`src/rtl/prog_mod_counter.sv`:
```
// prog_mod_counter: runtime-programmable modulo counter with up/down count,
// synchronous load with clamp, shadowed modulus applied only at wrap or load,
// early-warning max_tick and a wrap pulse for cascading.
// Optional compare output enabled by defining PROG_MOD_COUNTER_CMP_EN.
module prog_mod_counter #(
    parameter int unsigned N         = 10,
    parameter int unsigned M_DEFAULT = 640,
    parameter int unsigned TICK_LEAD = 1
) (
    input  logic         clk,
    input  logic         reset_n,
    input  logic         clk_en,
    input  logic         pause,
    input  logic         dir,
    input  logic         load,
    input  logic [N-1:0] load_val,
    input  logic         mod_wr,
    input  logic [N-1:0] mod_in,
    output logic [N-1:0] q,
    output logic         max_tick,
    output logic         wrap,
`ifdef PROG_MOD_COUNTER_CMP_EN
    input  logic [N-1:0] cmp_val,
    output logic         cmp_match,
`endif
    output logic [N-1:0] mod_active
);

    // Modulus is held in N+1 bits so that 2^N is representable.
    localparam logic [N:0]   MOD_RST = (N+1)'(M_DEFAULT);
    localparam logic [N:0]   ONE_W   = (N+1)'(1);
    localparam logic [N+1:0] LEAD    = (N+2)'(TICK_LEAD);
    localparam logic [N-1:0] ONE_N   = N'(1);
    localparam logic [N-1:0] TWO_N   = N'(2);

    logic [N-1:0] cnt_q, cnt_d;
    logic [N:0]   mod_q, mod_d;
    logic [N:0]   pend_q, pend_d;
    logic         pend_vld_q, pend_vld_d;

    logic         adv;
    logic         at_term;
    logic         apply;
    logic [N-1:0] term;
    logic [N:0]   mod_m1;
    logic [N:0]   mod_next;
    logic [N:0]   next_m1;
    logic         tick_ok;
    logic [N+1:0] up_tgt;

    assign adv        = clk_en & ~pause & ~load;
    assign mod_m1     = mod_q - ONE_W;
    assign q          = cnt_q;
    assign mod_active = mod_q[N-1:0];

    // Terminal count, wrap pulse and the modulus that will be in force after this edge.
    always_comb begin
        term     = dir ? '0 : mod_m1[N-1:0];
        at_term  = (cnt_q == term);
        wrap     = adv & at_term;
        apply    = load | wrap;
        mod_next = (apply & pend_vld_q) ? pend_q : mod_q;
        next_m1  = mod_next - ONE_W;
    end

    // Early-warning tick, suppressed entirely when the lead reaches the modulus.
    always_comb begin
        tick_ok  = ({1'b0, mod_q} > LEAD);
        up_tgt   = {1'b0, mod_m1} - LEAD;
        max_tick = 1'b0;
        if (tick_ok) begin
            if (dir) begin
                max_tick = ({2'b00, cnt_q} == LEAD);
            end else begin
                max_tick = ({2'b00, cnt_q} == up_tgt);
            end
        end
    end

    // Next count and modulus shadowing: load beats advance beats hold.
    always_comb begin
        cnt_d      = cnt_q;
        mod_d      = mod_next;
        pend_d     = pend_q;
        pend_vld_d = pend_vld_q & ~apply;

        if (load) begin
            cnt_d = ({1'b0, load_val} >= mod_next) ? next_m1[N-1:0] : load_val;
        end else if (adv) begin
            if (at_term) begin
                cnt_d = dir ? next_m1[N-1:0] : '0;
            end else begin
                cnt_d = dir ? (cnt_q - ONE_N) : (cnt_q + ONE_N);
            end
        end

        // A write coinciding with apply lands after the old pending was consumed.
        if (mod_wr && (mod_in >= TWO_N)) begin
            pend_d     = {1'b0, mod_in};
            pend_vld_d = 1'b1;
        end
    end

    // State registers with asynchronous reset; the pending modulus is discarded.
    always_ff @(posedge clk or negedge reset_n) begin
        if (!reset_n) begin
            cnt_q      <= '0;
            mod_q      <= MOD_RST;
            pend_q     <= '0;
            pend_vld_q <= 1'b0;
        end else begin
            cnt_q      <= cnt_d;
            mod_q      <= mod_d;
            pend_q     <= pend_d;
            pend_vld_q <= pend_vld_d;
        end
    end

`ifdef PROG_MOD_COUNTER_CMP_EN
    logic cmp_match_q;

    assign cmp_match = cmp_match_q;

    // Registered compare against the next count, so it is high exactly while q == cmp_val.
    always_ff @(posedge clk or negedge reset_n) begin
        if (!reset_n) begin
            cmp_match_q <= 1'b0;
        end else begin
            cmp_match_q <= (cnt_d == cmp_val);
        end
    end
`endif

endmodule

```
`config.mk`:
```
export PLATFORM = ihp-sg13g2
export DESIGN_NAME = prog_mod_counter
export DESIGN_NICKNAME = d
export VERILOG_FILES = /design/src/rtl/prog_mod_counter.sv
export SDC_FILE = /design/constraint.sdc
export NUM_CORES = 1
export LEC_CHECK = 0
export BUFFER_PORTS_ARGS = -buffer_cell sg13g2_buf_2
export CORE_MARGIN = 20
export CORE_UTILIZATION = 60
export CTS_CLUSTER_DIAMETER = 200
export CTS_CLUSTER_SIZE = 6
export DETAILED_ROUTE_END_ITERATION = 6
export GPL_ROUTABILITY_DRIVEN = 0
export PLACE_DENSITY = 0.82
export SYNTH_ARGS = -nofsm -noshare
export SYNTH_HDL_FRONTEND = slang
export SYNTH_SLANG_ARGS = --single-unit
export TNS_END_PERCENT = 50
```
`constraint.sdc`:
```
create_clock -name clk -period 4.7 [get_ports clk]
set_clock_uncertainty 0.1 [all_clocks]
set_input_delay 0.235 -clock clk [delete_from_list [all_inputs] [get_ports clk]]
set_output_delay 0.235 -clock clk [all_outputs]
set_load 0.005 [all_outputs]
```
Word-level counts from Yosys, hierarchy flattened
Cells that the tools add are included.
{"block": "word_totals", "register_bits": 32, "latch_bits": 0, "mem_bits_rw": 0, "rom_bits": 0, "out_inout_bits": 22, "word_cells": 37, "memories": 0}
{"block": "classes", "add_sub_neg": 5, "n_mul": 0, "n_div": 0, "magnitude_cmp": 3, "eq_ne": 3, "shift": 0, "muxes": 11, "bitwise_logic": 9, "n_reduce_logical": 2}
{"operator": "$mux W10", "n": 7}
{"operator": "$sub A10 B1 Y10 const B", "n": 2}
{"operator": "$eq A10 B12 Y1", "n": 1}
{"operator": "$sub A11 B1 Y12 const B", "n": 1}
{"operator": "$ge A10 B11 Y1", "n": 1}
{"operator": "$gt A11 B1 Y1 const B", "n": 1}
{"operator": "$mux W11", "n": 1}
{"operator": "$sub A11 B1 Y11 const B", "n": 1}
{"operator": "$add A10 B1 Y10 const B", "n": 1}
{"operator": "$eq A10 B1 Y1 const B", "n": 1}
{"operator": "$eq A10 B10 Y1", "n": 1}
{"operator": "$ge A10 B2 Y1 const B", "n": 1}
{"operator": "$and A1 B1 Y1", "n": 5}
{"operator": "$mux W1", "n": 3}
{"operator": "$not A1 Y1", "n": 3}
{"operator": "$reduce_bool A2 Y1", "n": 1}
{"operator": "$logic_and A1 B1 Y1", "n": 1}
{"operator": "$or A1 B1 Y1", "n": 1}

Logic depth before layout (Yosys ltp)
Gate-level depths: netlist of the first run.
{"block": "logic_depth", "ltp_word": 12, "depth_mapped": 19, "ltp_nobuf": 13}

Least setup slack after synthesis of the first run
OpenSTA, ideal clock, no wires.
{"block": "synth_timing", "kind": "reg2reg", "from": "register mod_q[1]", "to": "register cnt_q[6], in the netlist q[6]", "setup_time_ps": 138, "arrival_time_ps": 2352, "path_slack_ps": 2110, "stages_incl_launch_ff": 20, "synth_period_minus_slack_ps": 2590, "path_cell_list": "dfrbpq_1 > buf_16 > or4_1 > or2_1 > buf_1 > mux2_1 > nand4_1 > and4_1 > buf_4 > a22oi_1 > buf_8 > buf_16 > mux2_1 > a221oi_1 > nand2b_1 > a22oi_1 > buf_4 > buf_16 > mux2_1 > a221oi_1"}
{"block": "synth_between", "elab_chain_len": 12, "elab_cells_between_ends": 14, "cone_classes": "add/sub: 2; order compare: 1; eq/ne: 1; mux: 7; bitwise: 3"}
{"item": "start: declaration", "line_no": "37", "rtl": "logic [N:0] mod_q, mod_d;"}
{"item": "start signal: assignment", "line_no": "113", "rtl": "mod_q <= mod_d;"}
{"item": "$sub A11 B1 Y11", "line_no": "52", "rtl": "assign mod_m1 = mod_q - ONE_W;"}
{"item": "$mux W10", "line_no": "58", "rtl": "term = dir ? '0 : mod_m1[N-1:0];"}
{"item": "$eq A10 B10 Y1", "line_no": "59", "rtl": "at_term = (cnt_q == term);"}
{"item": "$and A1 B1 Y1", "line_no": "60", "rtl": "wrap = adv & at_term;"}
{"item": "$or A1 B1 Y1", "line_no": "61", "rtl": "apply = load | wrap;"}
{"item": "$and A1 B1 Y1", "line_no": "62", "rtl": "mod_next = (apply & pend_vld_q) ? pend_q : mod_q;"}
{"item": "$mux W11", "line_no": "62"}
{"item": "$sub A10 B1 Y10", "line_no": "63", "rtl": "next_m1 = mod_next - ONE_W;"}
{"item": "$mux W10", "line_no": "91", "rtl": "cnt_d = dir ? next_m1[N-1:0] : '0;"}
{"item": "$mux W10", "line_no": "90", "rtl": "if (at_term) begin"}
{"item": "$mux W10", "line_no": "89", "rtl": "end else if (adv) begin"}
{"item": "$mux W10 *", "line_no": "87", "rtl": "if (load) begin"}
{"item": "end signal: assignment", "line_no": "112", "rtl": "cnt_q <= cnt_d;"}
{"item": "end: declaration", "line_no": "36", "rtl": "logic [N-1:0] cnt_q, cnt_d;"}
Mark *: on every way between the ends. The rest lies on a longest branch, timed or not. The select of a mux whose other input is x is not followed.
A chain may end at the register's enable or synchronous reset.

Final worst setup path of the first run
{"block": "layout_timing", "from": "register mod_q[1]", "to": "register cnt_q[5], in the netlist q[5]"}
Same word-level chain as after synthesis.

==> results of run 1 <==
-- layer usage --
layer   global-route usage (%)  part of all wire (%)  vias to the layer above
Metal1                       -                     -                     1710
Metal2                    24.9                    50                     1580
Metal3                    13.9                    42                      154
Metal4                   0.705                   7.6                        2
Metal5                       0                 0.043                        -
-- Yosys cell counts (all sizes together) --
library cell	count	area share, %
nand2	24	2.8
or4	3	0.70
nand2b	15	2.2
mux2	43	13
nor2b	11	1.6
a221oi	14	3.3
a22oi	11	1.9
a21o	1	0.20
nor3	17	2.6
nor2	43	5.0
o21ai	36	5.2
nor4	16	3.8
xor2	11	2.6
or3	2	0.41
inv	36	3.1
nand3b	4	0.81
a21oi	17	2.6
and3	10	2.0
and4	1	0.23
xnor2	13	3.0
dfrbpq	32	25
buf	53	9.7
nand3	17	2.5
and2	13	1.9
nand4	12	2.1
or2	14	2.0
-- flip-flops by register name, indices dropped and copies added (netlist names) --
name / flops
q: 10
pend_q: 10
mod_q: 11
pend_vld_q: 1
-- worst max-delay path, delay by kind of cell, from the launching register on --
family | cells | cell delay, ps
compound gates | 4 | 880
flops | 1 | 240
mux | 2 | 440
buf+inv | 3 | 750
simple gates | 6 | 1070
-- final cells by class --
cell class                 count  area [µm²]  area share, %
inverter                      36         196           3.04
timing repair buffer          80         668           10.4
multi-input combinational    348        3870           60.2
clock buffer                   9         131           2.03
sequential                    32        1570           24.4
-- cell families (layout without fill, tap and decap cells) --
logic type,after synthesis,in the layout
and+or+nand+nor,202,202
buffers and inverters,89,125
AOI/OAI and AO/OA,79,79
muxes,43,43
DFF,32,32
xor gates and xnor gates,24,24
-- per-stage QoR --
stage | instance area [µm²] | instances | worst slack (ps) | hold slack, ps | utilization (%)
2_1_floorplan | 6250 | 469 | 2110 | 199 | -
3_3_place_gp | 6310 | 496 | 1260 | 209 | 63.0
3_5_place_dp | 6310 | 496 | 1090 | 210 | 63.0
4_1_cts | 6440 | 505 | 1150 | 96.3 | 64.4
5_1_grt | 6440 | 505 | 859 | 85.6 | 64.4
6_report | 6440 | 505 | 1070 | 97.8 | 64.4
-- placed cells by master (no fill, tap or decap), drive strengths merged --
| master | netlist | layout |
|---|---|---|
| a21o | 1 | 1 |
| a21oi | 17 | 17 |
| a221oi | 14 | 14 |
| a22oi | 11 | 11 |
| and2 | 13 | 13 |
| and3 | 10 | 10 |
| and4 | 1 | 1 |
| buf | 53 | 89 |
| dfrbpq | 32 | 32 |
| inv | 36 | 36 |
| mux2 | 43 | 43 |
| nand2 | 24 | 24 |
| nand2b | 15 | 15 |
| nand3 | 17 | 17 |
| nand3b | 4 | 4 |
| nand4 | 12 | 12 |
| nor2 | 43 | 43 |
| nor2b | 11 | 11 |
| nor3 | 17 | 17 |
| nor4 | 16 | 16 |
| o21ai | 36 | 36 |
| or2 | 14 | 14 |
| or3 | 2 | 2 |
| or4 | 3 | 3 |
| xnor2 | 13 | 13 |
| xor2 | 11 | 11 |
-- power by group --
group	total [mW]	internal, mW	switching, mW
clock network	0.134	0.0699	0.0639
logic	0.447	0.198	0.249
registers	0.493	0.434	0.0593
-- path summary, 6_finish.rpt --
kind                                          to  slack, ps
setup / recovery                q[5]$_DFFE_PN0P_       1070
hold / removal                  q[9]$_DFFE_PN0P_        100
setup reg to reg                q[5]$_DFFE_PN0P_       1070
hold reg to reg            pend_q[9]$_DFFE_PN0P_        220
max in group asynchronous  pend_q[7]$_DFFE_PN0P_       3850
min in group clk           pend_q[0]$_DFFE_PN0P_        110
==> results.sh, run 1 <==
export IMPL_nNetsFinal=534
export IMPL_drv_cap=0
export IMPL_fillers=558
export IMPL_wl_um=13900
export IMPL_wl_metal4_um=1060
export IMPL_synth_nets=496
export IMPL_cts_sinks=32
export IMPL_syn_area_mm2=0.00625
export IMPL_wl_metal2_um=7020
export IMPL_clk_latency_ps=220
export IMPL_cpPeakStageDelay_ps=320
export IMPL_grt_max_degree=9
export IMPL_final_setup_viol_count=0
export IMPL_layout_drive_gt1_share_pct=13.7
export IMPL_num_antenna_cells=0
export IMPL_synth_compound_area_share_pct=13.2
export IMPL_status="completed"
export IMPL_grt_pass1_wl_um=21400
export IMPL_reg2reg_depth=15
export IMPL_grt_pass1_vias=3324
export IMPL_drt_iter0_drc=243
export IMPL_yosys_area_share_simple_pct=30.7
export IMPL_fp_row_count=26
export IMPL_dieArea_mm2=0.0202
export IMPL_yosysUniqueCellTypes=35
export IMPL_syn_avg_cell_area_um2=13.3
export IMPL_die_y_um=142
export IMPL_worstPathCellList="nor4_2 > nand4_1 > nand4_1 > nand4_1 > and4_1 > a22oi_1 > buf_1 > buf_1 > mux2_1 > a221oi_1 > nand2b_1 > a22oi_1 > buf_1 > mux2_1 > a221oi_1"
export IMPL_postSynthCellCount=469
export IMPL_clk_path_buf_depth=2
export IMPL_ys_seq_area_share_pct=25.1
export IMPL_overflow=0
export IMPL_cts_tree="done"
export IMPL_synth_area_mux_share_pct=12.6
export IMPL_p_leak_nw=249
export IMPL_rsz0062_at_grt="false"
export IMPL_ctsHoldBuffers=0
export IMPL_tap_cells=0
export IMPL_synth_comb_area_leader="simple AND/OR/NAND/NOR gates"
export IMPL_cp_start_kind="register"
export IMPL_postRouteAntennaNets=0
export IMPL_wl_per_cell_um=27.5
export IMPL_track_usage_pct=9.51
export IMPL_setup_worst_path_start="mod_q[1]$_DFF_PN0_"
export IMPL_hold_viol_final=0
export IMPL_cts_resized_gates=0
export IMPL_cp_required_ps=4680
export IMPL_synth_seq_cells=32
export IMPL_power_density_mw_per_mm2=167
export IMPL_drc=0
export IMPL_max_freq_mhz=275
export IMPL_vdd_drop_max_uv=1880
export IMPL_hp_class="input pin to async pin"
export IMPL_crit_path_top_delay_cell="a22oi_1"
export IMPL_setup_tns_ps=0
export IMPL_vias=3446
export IMPL_first_pass_iters=4
export IMPL_fin_crit_sh_pct=77.3
export IMPL_dp_hpwl_um=11600
export IMPL_cts_buffers=9
export IMPL_worst_slew_pin_slew_ps=370
export IMPL_die_x_um=142
export IMPL_slew_headroom_pct=85.2
export IMPL_start_util_pct=62.4
export IMPL_root_buffer="buf_4"
export IMPL_htree_levels=3
export IMPL_p_total_mw=1.07
export IMPL_wl_metal3_um=5820
export IMPL_numPortBuffers=48
export IMPL_crit_type="register to register"
export IMPL_synthXorXnorAreaFrac_pct=5.58
export IMPL_cts_setup_buffers=0
export IMPL_r2r_start="mod_q[1]$_DFF_PN0_"
export IMPL_min_period_ps=3630
export IMPL_crit_path_end_kind="register"
export IMPL_yosysWarnings=1
export IMPL_antenna_found_initial=0
export IMPL_drv_slew=0
export IMPL_vias_per_cell=6.82
export IMPL_clk_transition_reported_paths_ps=40
export IMPL_drv_fanout=0
export IMPL_cp_max_fo=8
export IMPL_areaGrowthSynthToFinish_pct=3.05
export IMPL_fp_coreArea_mm2=0.0100
export IMPL_ioPinCount=49
export IMPL_cp_arrival_ps=3610
(Power assumes the default switching activity.)
==> run 2, diff against run 1 <==
CORE_UTILIZATION = 55   (was 60)
PLACE_DENSITY = 0.79   (was 0.82)
clock period = 3.2 ns   (was 4.7 ns; I/O delays follow)
==> run 2 against run 1 <==
- worst hold slack got worse by 64 ps
- final area is 0.87% higher
- cell count grew 0.99%
- core utilization down 4.4 points
- via count is 3.0% higher
- combinational power is 49% higher
- largest power group unchanged
==> results.sh, run 2 (synthesis gave the netlist of run 1 again) <==
export IMPL_stdcell_area_mm2=0.00649
export IMPL_cp_max_fo=8
export IMPL_worstPathCellList="buf_1 > or4_1 > or2_1 > mux2_1 > nand4_1 > and4_2 > a22oi_1 > buf_2 > mux2_1 > a221oi_1 > nor4_2 > a22oi_1 > buf_4 > mux2_1 > a221oi_1"
export IMPL_grt_max_degree=9
export IMPL_vdd_drop_max_uv=2900
export IMPL_overflow=0
export IMPL_final_setup_viol_count=0
export IMPL_register_area_mm2=0.00157
export IMPL_drv_cap=0
export IMPL_multiInputGateArea_mm2=0.00388
export IMPL_numPortBuffers=48
export IMPL_crit_path_top_delay_cell="or4_1"
export IMPL_cp_required_ps=3170
export IMPL_critical_path_buf_inv_count=3
export IMPL_first_pass_iters=5
export IMPL_cpMostUsedCell="mux2_1"
export IMPL_cts_tree="done"
export IMPL_drv_slew=0
export IMPL_areaGrowthSynthToFinish_pct=3.95
export IMPL_drt_iter0_drc=252
export IMPL_vias=3550
export IMPL_vias_per_cell=6.96
export IMPL_wl_um=14300
export IMPL_fp_coreArea_mm2=0.0108
export IMPL_start_util_pct=57.7
export IMPL_track_usage_pct=9.04
export IMPL_wl_per_cell_um=28.1
export IMPL_dp_hpwl_um=11900
export IMPL_final_cells=510
export IMPL_min_period_ps=3030
export IMPL_p_leak_nw=303
export IMPL_final_common_cell="buf_2"
export IMPL_dpl_cell_area_mm2=0.00634
export IMPL_die_y_um=147
export IMPL_dp_cells=500
export IMPL_final_cell_mix="buf_2 (54), nor2_1 (43), mux2_1 (40)"
export IMPL_power_density_mw_per_mm2=246
export IMPL_layout_drive_gt1_share_pct=15.1
export IMPL_clk_transition_reported_paths_ps=40
export IMPL_status="completed"
export IMPL_cp_depth=15
export IMPL_dieArea_mm2=0.0215
export IMPL_die_x_um=147
export IMPL_cp_start_kind="register"
export IMPL_fin_crit_sh_pct=94.6
export IMPL_cts_buffers=9
export IMPL_postRouteAntennaNets=0
export IMPL_antenna_found_initial=0
export IMPL_worst_slew_pin_slew_ps=336
export IMPL_grt_pass1_vias=3378
export IMPL_reg2reg_depth=15
export IMPL_setup_tns_ps=0
export IMPL_cts_sinks=32
export IMPL_ioPinCount=49
export IMPL_holdPathStages=2
export IMPL_drv_fanout=0
export IMPL_cp_arrival_ps=2990
export IMPL_cp_top_family="simple AND/OR/NAND/NOR gates"
export IMPL_num_antenna_cells=0
export IMPL_fp_row_count=27
export IMPL_drc=0
export IMPL_rsz0062_at_grt="false"
export IMPL_largest_register_ffs=11
export IMPL_root_buffer="buf_4"
export IMPL_fillers=598
export IMPL_tap_cells=0
export IMPL_cpPeakStageDelay_ps=250
export IMPL_grt_pass1_wl_um=22200
export IMPL_crit_path_end_kind="register"
export IMPL_nNetsFinal=539
export IMPL_largest_register="mod_q"
export IMPL_hold_viol_final=0
export IMPL_clk_latency_ps=220
export IMPL_ctsHoldBuffers=0
export IMPL_crit_type="register to register"
export IMPL_hp_class="input pin to register"
export IMPL_slew_headroom_pct=86.6
export IMPL_max_freq_mhz=330
export IMPL_htree_levels=3
export IMPL_clk_path_buf_depth=2
[run 2: cell count changes in the layout (fill, tap and decap cells not counted)]
cell and change:
and4_2 +1, and4_1 -1, buf_4 +1, buf_2 +6, buf_1 -2
[run 2: where the power goes]
group / internal, mW / switching [mW]
clock network: 0.103 / 0.0951
registers: 0.638 / 0.0905
logic: 0.299 / 0.368
[run 2: final timing paths]
| check | slack (ps) | endpoint | startpoint |
|---|---|---|---|
| min in group asynchronous | 50 | q[9]$_DFFE_PN0P_ | reset_n |
| hold / removal | 30 | pend_q[0]$_DFFE_PN0P_ | mod_in[0] |
| hold reg to reg | 240 | pend_q[9]$_DFFE_PN0P_ | pend_q[9]$_DFFE_PN0P_ |
| setup reg to reg | 170 | q[6]$_DFFE_PN0P_ | mod_q[2]$_DFF_PN0_ |
| max in group asynchronous | 2390 | mod_q[3]$_DFF_PN0_ | reset_n |
| setup / recovery | 170 | q[6]$_DFFE_PN0P_ | mod_q[2]$_DFF_PN0_ |
[run 2: what timing repair did]
action	4_1_cts	5_1_grt
setup buffers	0	1
gates resized for setup	0	6
endpoints found under the hold margin	0	0
setup endpoints to repair	0	8
[run 2: routing by layer]
metal | global-route usage (%) | share of wire [%] | up-vias | wire length, µm
Metal1 | - | - | 1722 | -
Metal2 | 23.6 | 49 | 1609 | 6970
Metal5 | 0 | 0.12 | - | 17
Metal3 | 13.6 | 43 | 215 | 6100
Metal4 | 0.215 | 8.7 | 4 | 1240
[run 2: cell type report]
| type | instances | area share [%] |
|---|---|---|
| clock buffer | 9 | 2.01 |
| inverter | 36 | 3.02 |
| multi-input combinational | 348 | 59.7 |
| sequential | 32 | 24.1 |
| timing repair buffer | 85 | 11.1 |
[run 2: metrics by stage]
stage	hold WS (ps)	utilization (%)	setup WS (ps)	total power, mW
after CTS	23.5	59.7	80.1	1.59
after global placement	211	58.5	296	1.37
after detailed placement	228	58.5	106	1.39
after global routing	11.7	60.0	8.90	1.68
after floorplan	157	-	610	1.23
final	33.4	60.0	173	1.59
==> run 3, diff against run 2 <==
ABC_AREA = 1   (was not set)
CAP_MARGIN = 10   (was not set)
CORE_UTILIZATION = 53   (was 55)
PLACE_DENSITY = 0.78   (was 0.79)
RECOVER_POWER = 100   (was not set)
==> run 3 against run 2 <==
- global-route usage shrank 1.1 points
- via count shrank 14%
- count of clock-buffer cells in the layout is the same
- core utilization grew 2.5 points
- critical endpoint unchanged
- highest routed layer is now Metal4
==> results.sh, run 3 <==
export IMPL_synth_area_mux_share_pct=1.36
export IMPL_switchingPower_uw=361
export IMPL_die_x_um=140
export IMPL_yosysWarnings=1
export IMPL_syn_area_mm2=0.00533
export IMPL_wl_um=11200
export IMPL_synth_area_leaders="dfrbpq_1 (29%), nand2_1 (13%), nand3_1 (6.3%)"
export IMPL_die_y_um=140
export IMPL_synthXorXnorAreaFrac_pct=6.54
export IMPL_start_util_pct=56.5
export IMPL_yosysTopAreaCell="dfrbpq_1"
export IMPL_fp_coreArea_mm2=0.00943
export IMPL_grt_pass1_vias=2885
export IMPL_num_antenna_cells=0
export IMPL_vdd_drop_max_uv=2230
export IMPL_setup_tns_ps=0
export IMPL_track_usage_pct=7.89
export IMPL_overflow=0
export IMPL_synth_seq_cells=32
export IMPL_drv_fanout=0
export IMPL_worst_slack_ps=256
export IMPL_largest_register="mod_q"
export IMPL_drv_cap=0
export IMPL_rrSetupSlack_ps=260
export IMPL_pre_cts_ws_ps=20.2
export IMPL_p_leak_nw=238
export IMPL_dieArea_mm2=0.0197
export IMPL_cp_start_kind="register"
export IMPL_fin_crit_sh_pct=92.0
export IMPL_max_freq_mhz=340
export IMPL_cts_tree="done"
export IMPL_areaGrowthSynthToFinish_pct=10.5
export IMPL_wl_per_cell_um=21.3
export IMPL_tap_cells=0
export IMPL_status="completed"
export IMPL_clk_path_buf_depth=2
export IMPL_htree_levels=3
export IMPL_clk_transition_reported_paths_ps=40
export IMPL_wl_metal3_um=4910
export IMPL_dp_hpwl_um=9320
export IMPL_synth_comb_area_leader="simple AND/OR/NAND/NOR gates"
export IMPL_first_pass_iters=4
export IMPL_vias_per_cell=5.82
export IMPL_cts_buffers=9
export IMPL_nNetsFinal=556
export IMPL_synth_nets=488
export IMPL_yosysMostFrequentCell="nand2_1"
export IMPL_layout_drive_gt1_share_pct=14.8
export IMPL_cpMostUsedCell="nand2_2"
export IMPL_cp_required_ps=3190
export IMPL_ys_seq_area_share_pct=29.4
export IMPL_final_common_cell="nand2_1"
export IMPL_power_frac_comb_pct=31.2
export IMPL_worst_slew_pin_slew_ps=231
export IMPL_slew_headroom_pct=90.8
export IMPL_root_buffer="buf_4"
export IMPL_p_total_mw=1.22
export IMPL_clk_latency_ps=220
export IMPL_largest_register_ffs=11
export IMPL_antenna_found_initial=0
export IMPL_p_seq_share_pct=52.9
export IMPL_cp_depth=27
export IMPL_critical_path_buf_inv_count=5
export IMPL_postSynthCellCount=461
export IMPL_final_setup_viol_count=0
export IMPL_cts_sinks=32
export IMPL_crit_path_top_delay_cell="o21ai_1"
export IMPL_final_cell_mix="nand2_1 (95), inv_1 (56), buf_1 (49)"
export IMPL_cpPeakStageDelay_ps=190
export IMPL_crit_path_end_kind="register"
export IMPL_swShare_pct=29.6
export IMPL_yosys_area_share_simple_pct=38.5
export IMPL_synth_compound_area_share_pct=12.7
export IMPL_crit_type="register to register"
export IMPL_min_period_ps=2940
export IMPL_top_layer_used="Metal4"
export IMPL_holdPathStages=3
export IMPL_yosysUniqueCellTypes=34
export IMPL_synth_common_cells="nand2_1 (97), inv_1 (58), nor2_1 (45), nand3_1 (37), a21oi_1 (35)"
export IMPL_ioPinCount=49
export IMPL_internal_power_uw=856
export IMPL_drc=0
export IMPL_power_density_mw_per_mm2=207
export IMPL_postRouteAntennaNets=0
export IMPL_cp_arrival_ps=2940
export IMPL_wl_metal2_um=5840
export IMPL_hp_class="input pin to register"
export IMPL_wl_metal4_um=481
export IMPL_synth_top_cell_area_share_pct=29.4
export IMPL_syn_avg_cell_area_um2=11.6
export IMPL_cp_top_family="simple AND/OR/NAND/NOR gates"
export IMPL_fp_row_count=25
export IMPL_grt_max_degree=9
export IMPL_clockPowerShare_pct=16.0
export IMPL_cp_max_fo=8
export IMPL_vias=3066
export IMPL_grt_pass1_wl_um=17500
export IMPL_hold_viol_final=0
export IMPL_drv_slew=0
export IMPL_numPortBuffers=48
export IMPL_reg2reg_depth=27
export IMPL_drt_iter0_drc=184
export IMPL_synthFlopType="dfrbpq_1"
==> run 3: cell types whose count changed after synthesis, sizes merged, moves of 14 or more <==
cell	previous run	this run
a21oi	17	37
buf	53	25
inv	36	62
mux2	43	4
nand2	24	111
nand3	17	37
o21ai	36	22
==> run 3: power groups by stage <==
| stage | combinational [mW] | clock (mW) | sequential [mW] |
|---|---|---|---|
| 6_report | 0.379 | 0.194 | 0.643 |
| 2_1_floorplan | 0.289 | 0 | 0.630 |
| 3_3_place_gp | 0.370 | 0 | 0.646 |
| 3_5_place_dp | 0.377 | 0 | 0.647 |
| 4_1_cts | 0.380 | 0.198 | 0.643 |
| 5_1_grt | 0.428 | 0.213 | 0.651 |
==> run 3: path summary, 6_finish.rpt <==
path,from,endpoint
worst min-delay path,mod_in[4],pend_q[4]$_DFFE_PN0P_
worst max register to register,mod_q[2]$_DFF_PN0_,q[6]$_DFFE_PN0P_
max in group asynchronous,reset_n,mod_q[4]$_DFF_PN0_
worst max-delay path,mod_q[2]$_DFF_PN0_,q[6]$_DFFE_PN0P_
min in group asynchronous,reset_n,pend_q[9]$_DFFE_PN0P_
worst min register to register,pend_q[4]$_DFFE_PN0P_,pend_q[4]$_DFFE_PN0P_
==> run 3: metal layers <==
metal	up-vias	GRT usage [%]
Metal1	1628	-
Metal2	1356	20.0
Metal3	82	12.4
Metal4	0	0.119
Metal5	-	0
==> run 3: cell families (layout without fill, tap and decap cells) <==
group,Yosys count,count (layout)
flip-flops,32,32
AO/OA/AOI/OAI,70,70
AND/OR/NAND/NOR,244,244
buffers and inverters,87,153
multiplexers,4,4
XOR/XNOR,24,24
==> run 3: repair_timing <==
item / 4_1_cts / 5_1_grt
resized for setup: 0 / 10
endpoints found under the setup margin: 0 / 10
hold buffers: 1 / 0
endpoints found under the hold margin: 1 / 0
setup buffers: 0 / 12
==> run 3: per-stage QoR <==
step | hold slack, ps | utilization [%] | cell area [µm²] | cells
final | 21.2 | 62.4 | 5890 | 527
after global routing | 12.6 | 62.4 | 5890 | 527
after CTS | 10.7 | 61.5 | 5800 | 515
after detailed placement | 184 | 59.9 | 5660 | 505
after global placement | 180 | 59.9 | 5660 | 505
after floorplan | 157 | - | 5330 | 461
==> run 3: area by class of cell <==
class	count	area, µm²
flip-flops and latches	32	1570
clock buffers	9	131
inverters	62	348
multi-input cells	342	3170
repair buffers	82	673
fillers	573	3540
==> run 3: tightest hold or removal path, stage by stage <==
cell and delay (ps):
buf_2 60, inv_1 40, o21ai_1 60
